**src/rtl/button_debounce_pkg.sv**
```systemverilog
// -----------------------------------------------------------------------------
// button_debounce_pkg
// Shared constants for the push-button debouncer: default parameter values
// and the FSM state encodings used by the core and exposed for debug.
// -----------------------------------------------------------------------------
package button_debounce_pkg;

    // Defaults sized for a 100 MHz clock.
    localparam int DEF_DEBOUNCE_CYCLES = 1000000;   // 10 ms
    localparam int DEF_REPEAT_EN       = 1;
    localparam int DEF_REPEAT_DELAY    = 50000000;  // 500 ms
    localparam int DEF_REPEAT_PERIOD   = 10000000;  // 100 ms

    // Repeat FSM state encodings.
    typedef logic [1:0] state_t;

    localparam state_t ST_IDLE       = 2'd0;  // debounced level is 0
    localparam state_t ST_HOLD_DELAY = 2'd1;  // pressed, waiting for first repeat
    localparam state_t ST_REPEATING  = 2'd2;  // pressed, emitting periodic repeats

endpackage : button_debounce_pkg

```
**src/rtl/button_debounce_if.sv**
```systemverilog
// -----------------------------------------------------------------------------
// button_debounce_if
// Bundles the button input and the debounced outputs of button_debounce.
//   btn_i     : raw asynchronous button level (driven by master)
//   level_o   : debounced level
//   press_o   : one-cycle pulse on each debounced rise
//   release_o : one-cycle pulse on each debounced fall
//   count_o   : one-cycle count-enable pulse (press plus auto-repeats)
//   state_o   : repeat FSM state, for observation only
// Protocol: there is no valid/ready handshake here. level_o is a level; the
// three pulse outputs are each high for exactly one clk cycle per event and
// the consumer must sample them on every rising clk edge.
// -----------------------------------------------------------------------------
interface button_debounce_if;
    import button_debounce_pkg::*;

    logic   btn_i;
    logic   level_o;
    logic   press_o;
    logic   release_o;
    logic   count_o;
    state_t state_o;

    // Master: drives the button, observes the results.
    modport master (
        output btn_i,
        input  level_o, press_o, release_o, count_o, state_o
    );

    // Slave: the debouncer itself.
    modport slave (
        input  btn_i,
        output level_o, press_o, release_o, count_o, state_o
    );

endinterface : button_debounce_if

```
**src/rtl/sync_bit.sv**
```systemverilog
// -----------------------------------------------------------------------------
// sync_bit
// Two-flop synchronizer for a single asynchronous bit.
//   clk   : destination clock
//   rst_n : asynchronous active-low reset, clears both flops
//   d     : asynchronous input
//   q     : synchronized output (second flop)
// -----------------------------------------------------------------------------
module sync_bit (
    input  logic clk,
    input  logic rst_n,
    input  logic d,
    output logic q
);

    logic meta_q;
    logic sync_q;

    always_ff @(posedge clk or negedge rst_n) begin
        if (!rst_n) begin
            meta_q <= 1'b0;
            sync_q <= 1'b0;
        end else begin
            meta_q <= d;
            sync_q <= meta_q;
        end
    end

    assign q = sync_q;

endmodule : sync_bit

```
**src/rtl/button_debounce.sv**
```systemverilog
// -----------------------------------------------------------------------------
// button_debounce
// Synchronizes and debounces a bouncing push-button, produces press/release
// pulses and a count-enable pulse that auto-repeats while the button is held.
//   clk   : sole clock, rising edge
//   rst_n : asynchronous active-low reset
//   bus   : button_debounce_if.slave (btn_i in; level_o, press_o, release_o,
//           count_o, state_o out)
// Parameters:
//   DEBOUNCE_CYCLES : consecutive stable samples needed to change level (>=1)
//   REPEAT_EN       : 1 enables auto-repeat of count_o while held
//   REPEAT_DELAY    : clocks from press to first repeat pulse (>=1)
//   REPEAT_PERIOD   : clocks between later repeat pulses (>=1)
// -----------------------------------------------------------------------------
module button_debounce
    import button_debounce_pkg::*;
#(
    parameter int DEBOUNCE_CYCLES = DEF_DEBOUNCE_CYCLES,
    parameter int REPEAT_EN       = DEF_REPEAT_EN,
    parameter int REPEAT_DELAY    = DEF_REPEAT_DELAY,
    parameter int REPEAT_PERIOD   = DEF_REPEAT_PERIOD
) (
    input  logic              clk,
    input  logic              rst_n,
    button_debounce_if.slave  bus
);

    // Parameter range checks at elaboration.
    if (DEBOUNCE_CYCLES < 1) begin : g_bad_debounce
        $error("button_debounce: DEBOUNCE_CYCLES must be >= 1");
    end
    if (REPEAT_DELAY < 1) begin : g_bad_delay
        $error("button_debounce: REPEAT_DELAY must be >= 1");
    end
    if (REPEAT_PERIOD < 1) begin : g_bad_period
        $error("button_debounce: REPEAT_PERIOD must be >= 1");
    end

    localparam int DB_W  = $clog2(DEBOUNCE_CYCLES) + 1;
    // One timer serves both the initial delay and the repeat period.
    localparam int RT_W  = (($clog2(REPEAT_DELAY) > $clog2(REPEAT_PERIOD)) ?
                            $clog2(REPEAT_DELAY) : $clog2(REPEAT_PERIOD)) + 1;

    localparam logic [DB_W-1:0] DB_LAST = DB_W'(DEBOUNCE_CYCLES - 1);
    localparam logic [RT_W-1:0] RD_FULL = RT_W'(REPEAT_DELAY);
    localparam logic [RT_W-1:0] RD_LAST = RT_W'(REPEAT_DELAY - 1);
    localparam logic [RT_W-1:0] RP_LAST = RT_W'(REPEAT_PERIOD - 1);

    // ---------------------------------------------------------------- sync
    logic s_btn;

    sync_bit u_sync (
        .clk   (clk),
        .rst_n (rst_n),
        .d     (bus.btn_i),
        .q     (s_btn)
    );

    // ------------------------------------------------------------ debounce
    logic [DB_W-1:0] db_cnt_q, db_cnt_d;
    logic            level_q, level_d;
    logic            toggle_c;
    logic            rise_c;
    logic            fall_c;

    // Count consecutive samples that disagree with the current level; any
    // agreeing sample restarts the count.
    always_comb begin
        db_cnt_d = '0;
        toggle_c = 1'b0;
        if (s_btn != level_q) begin
            if (db_cnt_q == DB_LAST) begin
                toggle_c = 1'b1;
            end else begin
                db_cnt_d = db_cnt_q + 1'b1;
            end
        end
    end

    assign level_d = level_q ^ toggle_c;
    assign rise_c  = toggle_c & ~level_q;
    assign fall_c  = toggle_c &  level_q;

    // ---------------------------------------------------------- repeat FSM
    state_t          state_q, state_d;
    logic [RT_W-1:0] tmr_q, tmr_d;
    logic            rep_c;

    always_comb begin
        state_d = state_q;
        tmr_d   = tmr_q;
        rep_c   = 1'b0;
        case (state_q)
            ST_IDLE: begin
                if (rise_c) begin
                    state_d = ST_HOLD_DELAY;
                    tmr_d   = '0;
                end
            end
            ST_HOLD_DELAY: begin
                if (fall_c) begin
                    state_d = ST_IDLE;
                    tmr_d   = '0;
                end else if ((REPEAT_EN != 0) && (tmr_q == RD_LAST)) begin
                    rep_c   = 1'b1;
                    state_d = ST_REPEATING;
                    tmr_d   = '0;
                end else if (tmr_q != RD_FULL) begin
                    // Saturates at REPEAT_DELAY when repeat is disabled.
                    tmr_d = tmr_q + 1'b1;
                end
            end
            ST_REPEATING: begin
                if (fall_c) begin
                    // A repeat due on the release edge is dropped.
                    state_d = ST_IDLE;
                    tmr_d   = '0;
                end else if (tmr_q == RP_LAST) begin
                    rep_c = 1'b1;
                    tmr_d = '0;
                end else begin
                    tmr_d = tmr_q + 1'b1;
                end
            end
            default: begin
                state_d = ST_IDLE;
                tmr_d   = '0;
            end
        endcase
    end

    // ------------------------------------------------------------ registers
    logic press_q;
    logic release_q;
    logic count_q;

    always_ff @(posedge clk or negedge rst_n) begin
        if (!rst_n) begin
            db_cnt_q  <= '0;
            level_q   <= 1'b0;
            state_q   <= ST_IDLE;
            tmr_q     <= '0;
            press_q   <= 1'b0;
            release_q <= 1'b0;
            count_q   <= 1'b0;
        end else begin
            db_cnt_q  <= db_cnt_d;
            level_q   <= level_d;
            state_q   <= state_d;
            tmr_q     <= tmr_d;
            press_q   <= rise_c;
            release_q <= fall_c;
            count_q   <= rise_c | rep_c;
        end
    end

    assign bus.level_o   = level_q;
    assign bus.press_o   = press_q;
    assign bus.release_o = release_q;
    assign bus.count_o   = count_q;
    assign bus.state_o   = state_q;

endmodule : button_debounce

```
**src/flat_wrapper.sv**
```systemverilog
// flat-port wrapper written by rule: the top's interface ports become plain ports
module button_debounce_flat import button_debounce_pkg::*;
#(
    parameter int DEBOUNCE_CYCLES = DEF_DEBOUNCE_CYCLES,
    parameter int REPEAT_EN       = DEF_REPEAT_EN,
    parameter int REPEAT_DELAY    = DEF_REPEAT_DELAY,
    parameter int REPEAT_PERIOD   = DEF_REPEAT_PERIOD
)
  (clk, rst_n, bus_btn_i, bus_level_o, bus_press_o, bus_release_o, bus_count_o, bus_state_o);
  button_debounce_if bus_i ();
  input  logic clk;
  input  logic rst_n;
  input wire logic [$bits(bus_i.btn_i)-1:0] bus_btn_i;
  output wire logic [$bits(bus_i.level_o)-1:0] bus_level_o;
  output wire logic [$bits(bus_i.press_o)-1:0] bus_press_o;
  output wire logic [$bits(bus_i.release_o)-1:0] bus_release_o;
  output wire logic [$bits(bus_i.count_o)-1:0] bus_count_o;
  output wire logic [$bits(bus_i.state_o)-1:0] bus_state_o;
  assign bus_i.btn_i = bus_btn_i;
  assign bus_level_o = bus_i.level_o;
  assign bus_press_o = bus_i.press_o;
  assign bus_release_o = bus_i.release_o;
  assign bus_count_o = bus_i.count_o;
  assign bus_state_o = bus_i.state_o;
  button_debounce #(.DEBOUNCE_CYCLES(DEBOUNCE_CYCLES), .REPEAT_EN(REPEAT_EN), .REPEAT_DELAY(REPEAT_DELAY), .REPEAT_PERIOD(REPEAT_PERIOD)) u_core (.clk(clk), .rst_n(rst_n), .bus(bus_i));
endmodule
```
**config.mk**
```make
export PLATFORM = ihp-sg13g2
export DESIGN_NAME = button_debounce_flat
export DESIGN_NICKNAME = d
export VERILOG_FILES = /design/src/rtl/button_debounce_pkg.sv /design/src/rtl/button_debounce_if.sv /design/src/rtl/sync_bit.sv /design/src/rtl/button_debounce.sv /design/src/flat_wrapper.sv
export SDC_FILE = /design/constraint.sdc
export NUM_CORES = 1
export LEC_CHECK = 0
export BUFFER_PORTS_ARGS = -buffer_cell sg13g2_buf_2
export CAP_MARGIN = 15
export CORE_ASPECT_RATIO = 1.2
export CORE_MARGIN = 24
export CORE_UTILIZATION = 45
export DETAILED_ROUTE_END_ITERATION = 6
export PLACE_DENSITY_LB_ADDON = 0.1
export SLEW_MARGIN = 20
export SYNTH_ARGS = -nofsm -noshare
export SYNTH_HDL_FRONTEND = slang
export SYNTH_SLANG_ARGS = --single-unit
```
**constraint.sdc**
```tcl
create_clock -name clk -period 2.35 [get_ports clk]
set_input_delay 0.1175 -clock clk [delete_from_list [all_inputs] [get_ports clk]]
set_output_delay 0.1175 -clock clk [all_outputs]
set_load 0.05 [all_outputs]
```
==> flow_summary.json, run 1 <==
{
  "highest_count_cells_in_the_layout_ignoring_fill_and_taps": "56 x dfrbpq_1, 48 x nor2_1, 24 x nand2_1",
  "final_period_minus_worst_setup_slack_ns": 1.85,
  "ctsHoldBuffers": 1,
  "antenna_violations_before_repair": 0,
  "fanout_violations": 0,
  "crit_path_class": "flop to flop",
  "post-synth-top-area-fraction_pct": 51.8,
  "grt_max_degree": 9,
  "setup.worst_path.start_class": "flop",
  "power-per-cell-area_nw_per_um2": 296,
  "outcome": "finished clean",
  "hold_violations": 0,
  "hold_path_class": "primary input to asynchronous set/reset pin",
  "finalSetupTns_ns": 0,
  "finClkSkew_ns": 0.00558,
  "synth.area.top_cells": "dfrbpq_1 52%, nor2_1 6.6%, xor2_1 5.2%, xnor2_1 4.4%, nand2_1 3.3%",
  "report.final.slew_viol_count": 0,
  "mostFrequentLayoutCell": "dfrbpq_1",
  "netlist_instances": 316,
  "dr_total_vias": 2169,
  "die_h_um": 167,
  "drt_pass1_iterations": 4,
  "vias_per_cell": 6.31,
  "cts_buffer_depth": 2,
  "post-cts-setup-buffer-count": 0,
  "number_of_register_bits_inferred_by_synthesis": 56,
  "number_of_core_rows": 30,
  "detail_route.drc_violations": 0,
  "tritoncts": "built",
  "insertion_delay_ns": 0.24,
  "syn_area_um2": 5300,
  "area_growth_pct": 5.34,
  "tap_cells": 0,
  "post-route-period-util_pct": 78.7,
  "layout.nets": 349,
  "cap_viol_max_count": 0,
  "fp.dieArea_um2": 24500,
  "max_freq_mhz": 540,
  "synth_flop_cell": "dfrbpq_1",
  "synth_cell_types": 29,
  "gpl.final_weighted_congestion": 0.459,
  "grt_first_pass_wirelength_um": 13600,
  "globalRouteTotalUtil_pct": 4.83,
  "port_buffers": 8,
  "cts-buffers-inserted": 9,
  "cts_repair_resize_count": 0,
  "route.antenna.remaining_nets": 0,
  "die_w_um": 147,
  "design.portCount": 9,
  "grt.overflow.total": 0,
  "setup_violators_final": 0,
  "cts-htree-levels": 3,
  "synth.net_count": 319,
  "p_leak_uw": 0.368,
  "initial_core_util_pct": 47.2,
  "crit_path_end_kind": "flop",
  "hpwl_reported_at_the_end_of_detailed_placement_um": 6080,
  "rsz0062_at_grt": "false",
  "critPathArrivalTime_ns": 1.97,
  "coreArea_um2": 11200,
  "yosysSeqAreaShare_pct": 51.8,
  "dp_worst_setup_slack_ns": 0.541,
  "max-vdd-ir-drop_mv": 1.93,
  "synth_area_per_inst_um2": 16.8,
  "whs_ns": 0.0991,
  "worstMarginPinSlew_ns": 0.334,
  "setup_ws_ns": 0.499,
  "netlist.top_cell.by_area": "dfrbpq_1",
  "first_global_vias": 2272,
  "route.final.wire_length_um": 8040,
  "maxSlewHeadroom_pct": 86.7,
  "clkTransAtPathRegs_ns": 0.05,
  "required_ns": 2.47,
  "cts.sink_count": 56,
  "cp_max_fo": 8,
  "yosysWarnings": 1,
  "antenna_cells_inserted": 0,
  "ctsRootBufferMaster": "buf_4",
  "drive_above_1_share_pct": 7.56,
  "drt_first_iter_violations": 152,
  "wl_per_cell_um": 23.4
}
## cells by family after synthesis
| kind of cell | synth area share (%) |
|---|---|
| buffers and inverters | 1.99 |
| muxes | 0.343 |
| xor gates and xnor gates | 9.59 |
| and+or+nand+nor | 29.1 |
| AOI/OAI and AO/OA | 7.16 |
| DFF | 51.8 |
## worst max-delay path, stage by stage (launching register included)
cell,delay (ns)
dfrbpq_1,0.23
nand4_1,0.33
nor2_2,0.22
nand4_1,0.15
buf_1,0.18
nand2b_1,0.10
a21oi_2,0.13
buf_1,0.16
or3_1,0.17
a21oi_1,0.07
## final cells by class
type                       count  area (µm²)
clock buffer                   9         131
timing repair buffer          24         198
multi-input combinational    244        2450
sequential                    56        2740
inverter                      11        59.9
fill                         666        5630
## through the flow
stage | utilization, % | instances | total power (µW) | area [µm²]
after global routing | 49.8 | 344 | 1700 | 5580
after detailed placement | 48.4 | 334 | 1330 | 5430
final | 49.8 | 344 | 1650 | 5580
after floorplan | - | 316 | 1320 | 5300
after global placement | 48.4 | 334 | 1330 | 5430
after CTS | 49.8 | 344 | 1670 | 5580
## flip-flops by register name, summed over array words and instances (netlist names)
register	flops
u_core.bus.release_o	1
u_core.bus.state_o	2
u_core.u_sync.q	1
u_core.bus.level_o	1
u_core.db_cnt_q	21
u_core.u_sync.meta_q	1
u_core.bus.count_o	1
u_core.tmr_q	27
u_core.bus.press_o	1
## layer usage
layer	wire length, µm	share of wire [%]	GRT usage (%)	up-vias
Metal3	3340	41	7.40	16
Metal5	0	0	0	-
Metal4	105	1.3	0	0
Metal2	4600	57	12.5	967
Metal1	-	-	-	1186
## final timing paths
check / from / endpoint / slack, ns / depth (start not counted)
min: rst_n / u_core.db_cnt_q[14] / 0.1 / 1
max: u_core.db_cnt_q[0] / u_core.tmr_q[6] / 0.50 / 9
min reg2reg: u_core.u_sync.meta_q / u_core.u_sync.q / 0.20 / 0
max reg2reg: u_core.db_cnt_q[0] / u_core.tmr_q[6] / 0.50 / 9
min in group clk: u_core.u_sync.meta_q / u_core.u_sync.q / 0.20 / 0
max in group asynchronous: rst_n / u_core.tmr_q[14] / 1.61 / 4
## where the power goes
group          switching, µW  internal, µW
registers               3.06          1290
clock network            194           141
logic                   17.8          7.09
## cells in the mapped netlist (6+ instances only)
master and n:
a21oi_1 15, nand4_1 16, nor2b_1 14, dfrbpq_1 56, xnor2_1 16, or3_1 10
nor4_1 7, nand2_1 24, nor2_1 48, o21ai_1 18, inv_1 11, nor3_1 6
xor2_1 19, nand3_1 15, and2_1 9
(Power assumes the default switching activity.)
==> run 2, diff against run 1 <==
- clock period: 2.35 -> 1.8 ns (I/O delays scaled with it)
==> flow_summary.json, run 2 (synthesized netlist as in run 1, its figures left out) <==
{
  "wl_per_cell_um": 23.3,
  "layout.nets": 360,
  "first_global_vias": 2336,
  "cp_max_fo": 5,
  "cap_viol_max_count": 0,
  "setup.worst_path.start_class": "flop",
  "drt_pass1_iterations": 4,
  "finalSetupTns_ns": 0,
  "final_design_area_no_fill_um2": 5680,
  "final_period_minus_worst_setup_slack_ns": 1.65,
  "vias_per_cell": 6.38,
  "power-per-cell-area_nw_per_um2": 380,
  "route.final.wire_length_um": 8280,
  "grt_first_pass_wirelength_um": 14100,
  "area_growth_pct": 7.23,
  "outcome": "finished clean",
  "worst_r2r_endpoint": "u_core.db_cnt_q[19]",
  "share_seq_of_total_power_pct": 78.2,
  "coreArea_um2": 11200,
  "drt_first_iter_violations": 126,
  "register_ranked_first_by_flip_flop_count": "u_core.tmr_q",
  "maxSlewHeadroom_pct": 87.8,
  "reg2regPathDepth": 7,
  "crit_path_start": "u_core.db_cnt_q[1]",
  "insertion_delay_ns": 0.24,
  "detail_route.drc_violations": 0,
  "tap_cells": 0,
  "hold_violations": 0,
  "port_buffers": 8,
  "max_freq_mhz": 607,
  "required_ns": 1.91,
  "fp.dieArea_um2": 24500,
  "number_of_core_rows": 30,
  "hpwl_reported_at_the_end_of_detailed_placement_um": 6400,
  "cts.sink_count": 56,
  "intPower_uw": 1880,
  "critical_path_s_largest_stage_delay_ns": 0.26,
  "setup_violators_final": 0,
  "clock_power_share_pct": 20.3,
  "cts-buffers-inserted": 9,
  "p_leak_uw": 0.362,
  "gpl.final_weighted_congestion": 0.464,
  "hold_path_class": "primary input to asynchronous set/reset pin",
  "largest_register_ff_count": 27,
  "finClkSkew_ns": 0.00474,
  "rsz0062_at_grt": "false",
  "postPlaceCellArea_um2": 5490,
  "clkTransAtPathRegs_ns": 0.05,
  "post-route-period-util_pct": 91.5,
  "net_switching_power_uw": 280,
  "design.portCount": 9,
  "timing.critical_path.buf_inv": 0,
  "mostFrequentLayoutCell": "dfrbpq_1",
  "crit_path_end_kind": "flop",
  "ctsRootBufferMaster": "buf_4",
  "worstMarginPinSlew_ns": 0.306,
  "r2r-start": "u_core.db_cnt_q[1]",
  "crit_path_class": "flop to flop",
  "combPwrFrac_pct": 1.6,
  "globalRouteTotalUtil_pct": 4.98,
  "grt_max_degree": 9,
  "cts-htree-levels": 3,
  "route.antenna.remaining_nets": 0,
  "critical_path.slowest_cell": "and4_2",
  "max-vdd-ir-drop_mv": 2.60,
  "endpoint": "u_core.db_cnt_q[19]",
  "antenna_violations_before_repair": 0,
  "critPathArrivalTime_ns": 1.76,
  "cts_buffer_depth": 2,
  "top_family_by_delay_on_critical_path": "simple AND/OR/NAND/NOR gates",
  "highest_count_cells_in_the_layout_ignoring_fill_and_taps": "56 x dfrbpq_1, 48 x nor2_1, 24 x nand2_1, 24 x buf_1, 19 x xor2_1",
  "sw_frac_of_total_pct": 13.0,
  "initial_core_util_pct": 47.2,
  "path_cells": "nand4_1 > nor4_2 > and4_2 > and4_2 > nand4_1 > xor2_1 > nor2_2",
  "die_w_um": 147,
  "grt.overflow.total": 0,
  "crit_cells": 7,
  "drive_above_1_share_pct": 8.17,
  "ff2ff_setup_slack_ns": 0.15,
  "dr_total_vias": 2264,
  "tritoncts": "built",
  "antenna_cells_inserted": 0,
  "die_h_um": 167,
  "report.final.slew_viol_count": 0,
  "fanout_violations": 0
}
==> run 2: cell types whose count changed in the layout (fill, tap and decap cells not counted), sizes merged <==
cell,change
buf,+11
==> run 2: area by class of cell <==
type | count | area (µm²)
inverter | 11 | 59.9
fill | 667 | 5530
sequential | 56 | 2740
multi-input combinational | 244 | 2460
clock buffer | 9 | 131
timing repair buffer | 35 | 287
==> run 2: worst min-delay path by stage <==
stage | slack, ns | start | cells after the start | endpoint
floorplan | 0.12 | bus_btn_i | 0 | u_core.u_sync.meta_q
global placement | 0.18 | bus_btn_i | 1 | u_core.u_sync.meta_q
detailed placement | 0.19 | bus_btn_i | 1 | u_core.u_sync.meta_q
CTS | 0.03 | rst_n | 1 | u_core.u_sync.meta_q
global route | 0.03 | rst_n | 1 | u_core.u_sync.meta_q
finish | 0.05 | rst_n | 1 | u_core.u_sync.meta_q
==> run 2: timing repair <==
action                                  CTS  global route
endpoints found under the setup margin    0            12
endpoints found under the hold margin     1             0
hold buffers                              1             0
setup buffers                             0             3
resized for setup                         0             1
==> run 2: power groups by stage <==
stage | sequential (µW) | clock, µW | combinational [µW]
after global placement | 1710 | 0 | 32.9
final | 1690 | 437 | 33.4
after global routing | 1680 | 503 | 38.1
after floorplan | 1710 | 0 | 8.44
after detailed placement | 1710 | 0 | 33.3
after CTS | 1680 | 461 | 34.7
==> run 2: stage by stage <==
| stage | worst slack, ns | instances | util (%) | hold WS [ns] | power (µW) |
|---|---|---|---|---|---|
| final | 0.152 | 355 | 50.6 | 0.0485 | 2160 |
| after CTS | 0.123 | 352 | 50.3 | 0.0320 | 2180 |
| after global placement | 0.184 | 342 | 49.0 | 0.182 | 1740 |
| after detailed placement | 0.142 | 342 | 49.0 | 0.187 | 1740 |
| after floorplan | 0.193 | 316 | - | 0.122 | 1720 |
| after global routing | 0.0184 | 355 | 50.6 | 0.0259 | 2220 |
==> run 2: routing by layer <==
| metal | vias up | global-route usage, % | wire length, µm | part of all wire (%) |
|---|---|---|---|---|
| Metal1 | 1210 | - | - | - |
| Metal5 | - | 0 | 0 | 0 |
| Metal3 | 30 | 7.35 | 3370 | 41 |
| Metal2 | 1024 | 13.2 | 4720 | 57 |
| Metal4 | 0 | 0 | 194 | 2.3 |
==> run 3, diff against run 2 <==
- SYNTH_HIERARCHICAL: default -> 1
==> flow_summary.json, run 3 <==
{
  "outcome": "finished clean",
  "finalSetupTns_ns": 0,
  "share_seq_of_total_power_pct": 78.2,
  "die_h_um": 167,
  "most_used_standard_cell_by_instance_count_after_synthesis": "dfrbpq_1",
  "syn_area_um2": 5270,
  "net_switching_power_uw": 279,
  "grt_max_degree": 9,
  "fp.dieArea_um2": 24500,
  "postLayoutCoreUtil_pct": 50.3,
  "critical_path.slowest_cell": "and4_1",
  "crit_path_class": "flop to flop",
  "max-vdd-ir-drop_mv": 2.47,
  "yosysWarnings": 5,
  "hpwl_reported_at_the_end_of_detailed_placement_um": 5980,
  "initial_core_util_pct": 47.3,
  "maxSlewHeadroom_pct": 88.7,
  "cp_max_fo": 6,
  "antenna_cells_inserted": 0,
  "synth_cell_types": 31,
  "synth_flop_cell": "dfrbpq_1",
  "antenna_violations_before_repair": 0,
  "whs_ns": 0.116,
  "critical_path_s_largest_stage_delay_ns": 0.25,
  "cts-htree-levels": 3,
  "hold_path_class": "primary input to asynchronous set/reset pin",
  "critPathMostFrequentCell": "and4_1",
  "insertion_delay_ns": 0.23,
  "postPlaceCellArea_um2": 5470,
  "cap_viol_max_count": 0,
  "path_cells": "and4_1 > and4_1 > and3_2 > o21ai_1 > buf_1 > nor4_1 > xnor2_1 > nor2_1",
  "dr_total_vias": 2138,
  "wl_per_cell_um": 23.0,
  "first_global_vias": 2208,
  "area_growth_pct": 6.47,
  "largest_register_ff_count": 27,
  "critPathArrivalTime_ns": 1.74,
  "hold_violations": 0,
  "report.final.slew_viol_count": 0,
  "max_freq_mhz": 615,
  "required_ns": 1.91,
  "drt_pass1_iterations": 4,
  "route.final.wire_length_um": 7790,
  "tritoncts": "built",
  "power-per-cell-area_nw_per_um2": 384,
  "drt_first_iter_violations": 154,
  "netlist.top_cell.by_area": "dfrbpq_1",
  "combPwrFrac_pct": 1.6,
  "worstMarginPinSlew_ns": 0.283,
  "final_period_minus_worst_setup_slack_ns": 1.63,
  "netlist_instances": 305,
  "intPower_uw": 1880,
  "port_buffers": 8,
  "post-route-period-util_pct": 90.3,
  "drive_above_1_share_pct": 8.28,
  "vias_per_cell": 6.33,
  "die_w_um": 147,
  "synth_top_cells_by_count": "56 x dfrbpq_1, 53 x nor2_1, 25 x xnor2_1",
  "synth.net_count": 308,
  "ff2ff_setup_slack_ns": 0.17,
  "p_leak_uw": 0.366,
  "setup.worst_path.start_class": "flop",
  "final_design_area_no_fill_um2": 5610,
  "number_of_core_rows": 30,
  "synth.area.top_cells": "dfrbpq_1 52%, nor2_1 7.3%, xnor2_1 6.9%, xor2_1 5.2%, nand2_1 2.9%",
  "mostFrequentLayoutCell": "dfrbpq_1",
  "number_of_register_bits_inferred_by_synthesis": 56,
  "gpl.final_weighted_congestion": 0.478,
  "fanout_violations": 0,
  "sw_frac_of_total_pct": 12.9,
  "yosysSeqAreaShare_pct": 52.0,
  "register_ranked_first_by_flip_flop_count": "u_core/tmr_q",
  "globalRouteTotalUtil_pct": 4.71,
  "clock_power_share_pct": 20.2,
  "tap_cells": 0,
  "layout.nets": 343,
  "cts_buffer_depth": 2,
  "design.portCount": 9,
  "detail_route.drc_violations": 0,
  "clkTransAtPathRegs_ns": 0.05,
  "crit_path_end_kind": "flop",
  "highest_count_cells_in_the_layout_ignoring_fill_and_taps": "56 x dfrbpq_1, 53 x nor2_1, 25 x xnor2_1",
  "coreArea_um2": 11200,
  "post-synth-top-area-fraction_pct": 52.0,
  "setup_violators_final": 0,
  "cts.sink_count": 56,
  "finClkSkew_ns": 0.00478,
  "grt.overflow.total": 0,
  "ctsRootBufferMaster": "buf_4",
  "grt_first_pass_wirelength_um": 13200,
  "synth_area_per_inst_um2": 17.3,
  "route.antenna.remaining_nets": 0,
  "cts-buffers-inserted": 9,
  "rsz0062_at_grt": "false"
}
run 3: changes by cell type after synthesis, sizes merged, moves of 5 or more:
| cell | delta |
|---|---|
| nor2b | -8 |
| xnor2 | +9 |
| nor2 | +5 |
| nand3 | -5 |
| nor3 | +6 |
| o21ai | -9 |
| a21oi | -11 |
| or3 | -8 |
run 3: logic make-up (layout without fill, tap and decap cells):
logic type	Yosys count	after routing	synth area share [%]
simple gates	164	164	29.3
flops	56	56	52.0
xor+xnor	44	44	12.1
compound gates	22	22	4.16
buf+inv	18	51	2.10
mux	1	1	0.344
run 3: layout make-up:
class	instances	area (µm²)
Multi-Input combinational cell	231	2420
Timing Repair Buffer	29	250
Sequential cell	56	2740
Inverter	13	70.8
Clock buffer	9	131
Fill cell	643	5540
run 3: critical path: cells and delay by family, from the launching register on:
kind	cells	cell delay, ns
flops	1	0.24
compound gates	1	0.17
simple gates	5	0.84
xor+xnor	1	0.13
buf+inv	1	0.13
run 3: repair_timing:
item                      in CTS  in global routing
resized for setup              0                  0
setup buffers                  0                  0
hold endpoints to repair       1                  0
hold buffers                   1                  0
run 3: final timing paths:
kind / startpoint / endpoint / depth (start not counted)
setup reg to reg: u_core/db_cnt_q[0] / u_core/tmr_q[22] / 8
min in group clk: u_core/u_sync/meta_q / u_core/u_sync/q / 0
hold reg to reg: u_core/u_sync/meta_q / u_core/u_sync/q / 0
setup / recovery: u_core/db_cnt_q[0] / u_core/tmr_q[22] / 8
hold / removal: rst_n / u_core/tmr_q[5] / 1
max in group asynchronous: rst_n / u_core/tmr_q[15] / 3
run 3: routing by layer:
| metal | GRT usage (%) | wire, µm | vias up |
|---|---|---|---|
| Metal5 | 0 | 0 | - |
| Metal4 | 0 | 264 | 0 |
| Metal2 | 12.3 | 4210 | 942 |
| Metal3 | 7.11 | 3310 | 40 |
| Metal1 | - | - | 1156 |
run 3: power groups by stage:
stage | registers [µW] | clock network [µW] | logic (µW)
final | 1690 | 435 | 34.3
after global routing | 1680 | 505 | 39.1
after CTS | 1680 | 457 | 35.6
after detailed placement | 1710 | 0 | 34.3
after global placement | 1710 | 0 | 34.3
after floorplan | 1710 | 0 | 10.0
run 3: stage by stage:
stage / setup WS [ns] / cells / power, µW
floorplan: 0.307 / 305 / 1720
global placement: 0.210 / 328 / 1740
detailed placement: 0.175 / 328 / 1740
CTS: 0.162 / 338 / 2180
global route: 0.00711 / 338 / 2230
finish: 0.174 / 338 / 2160
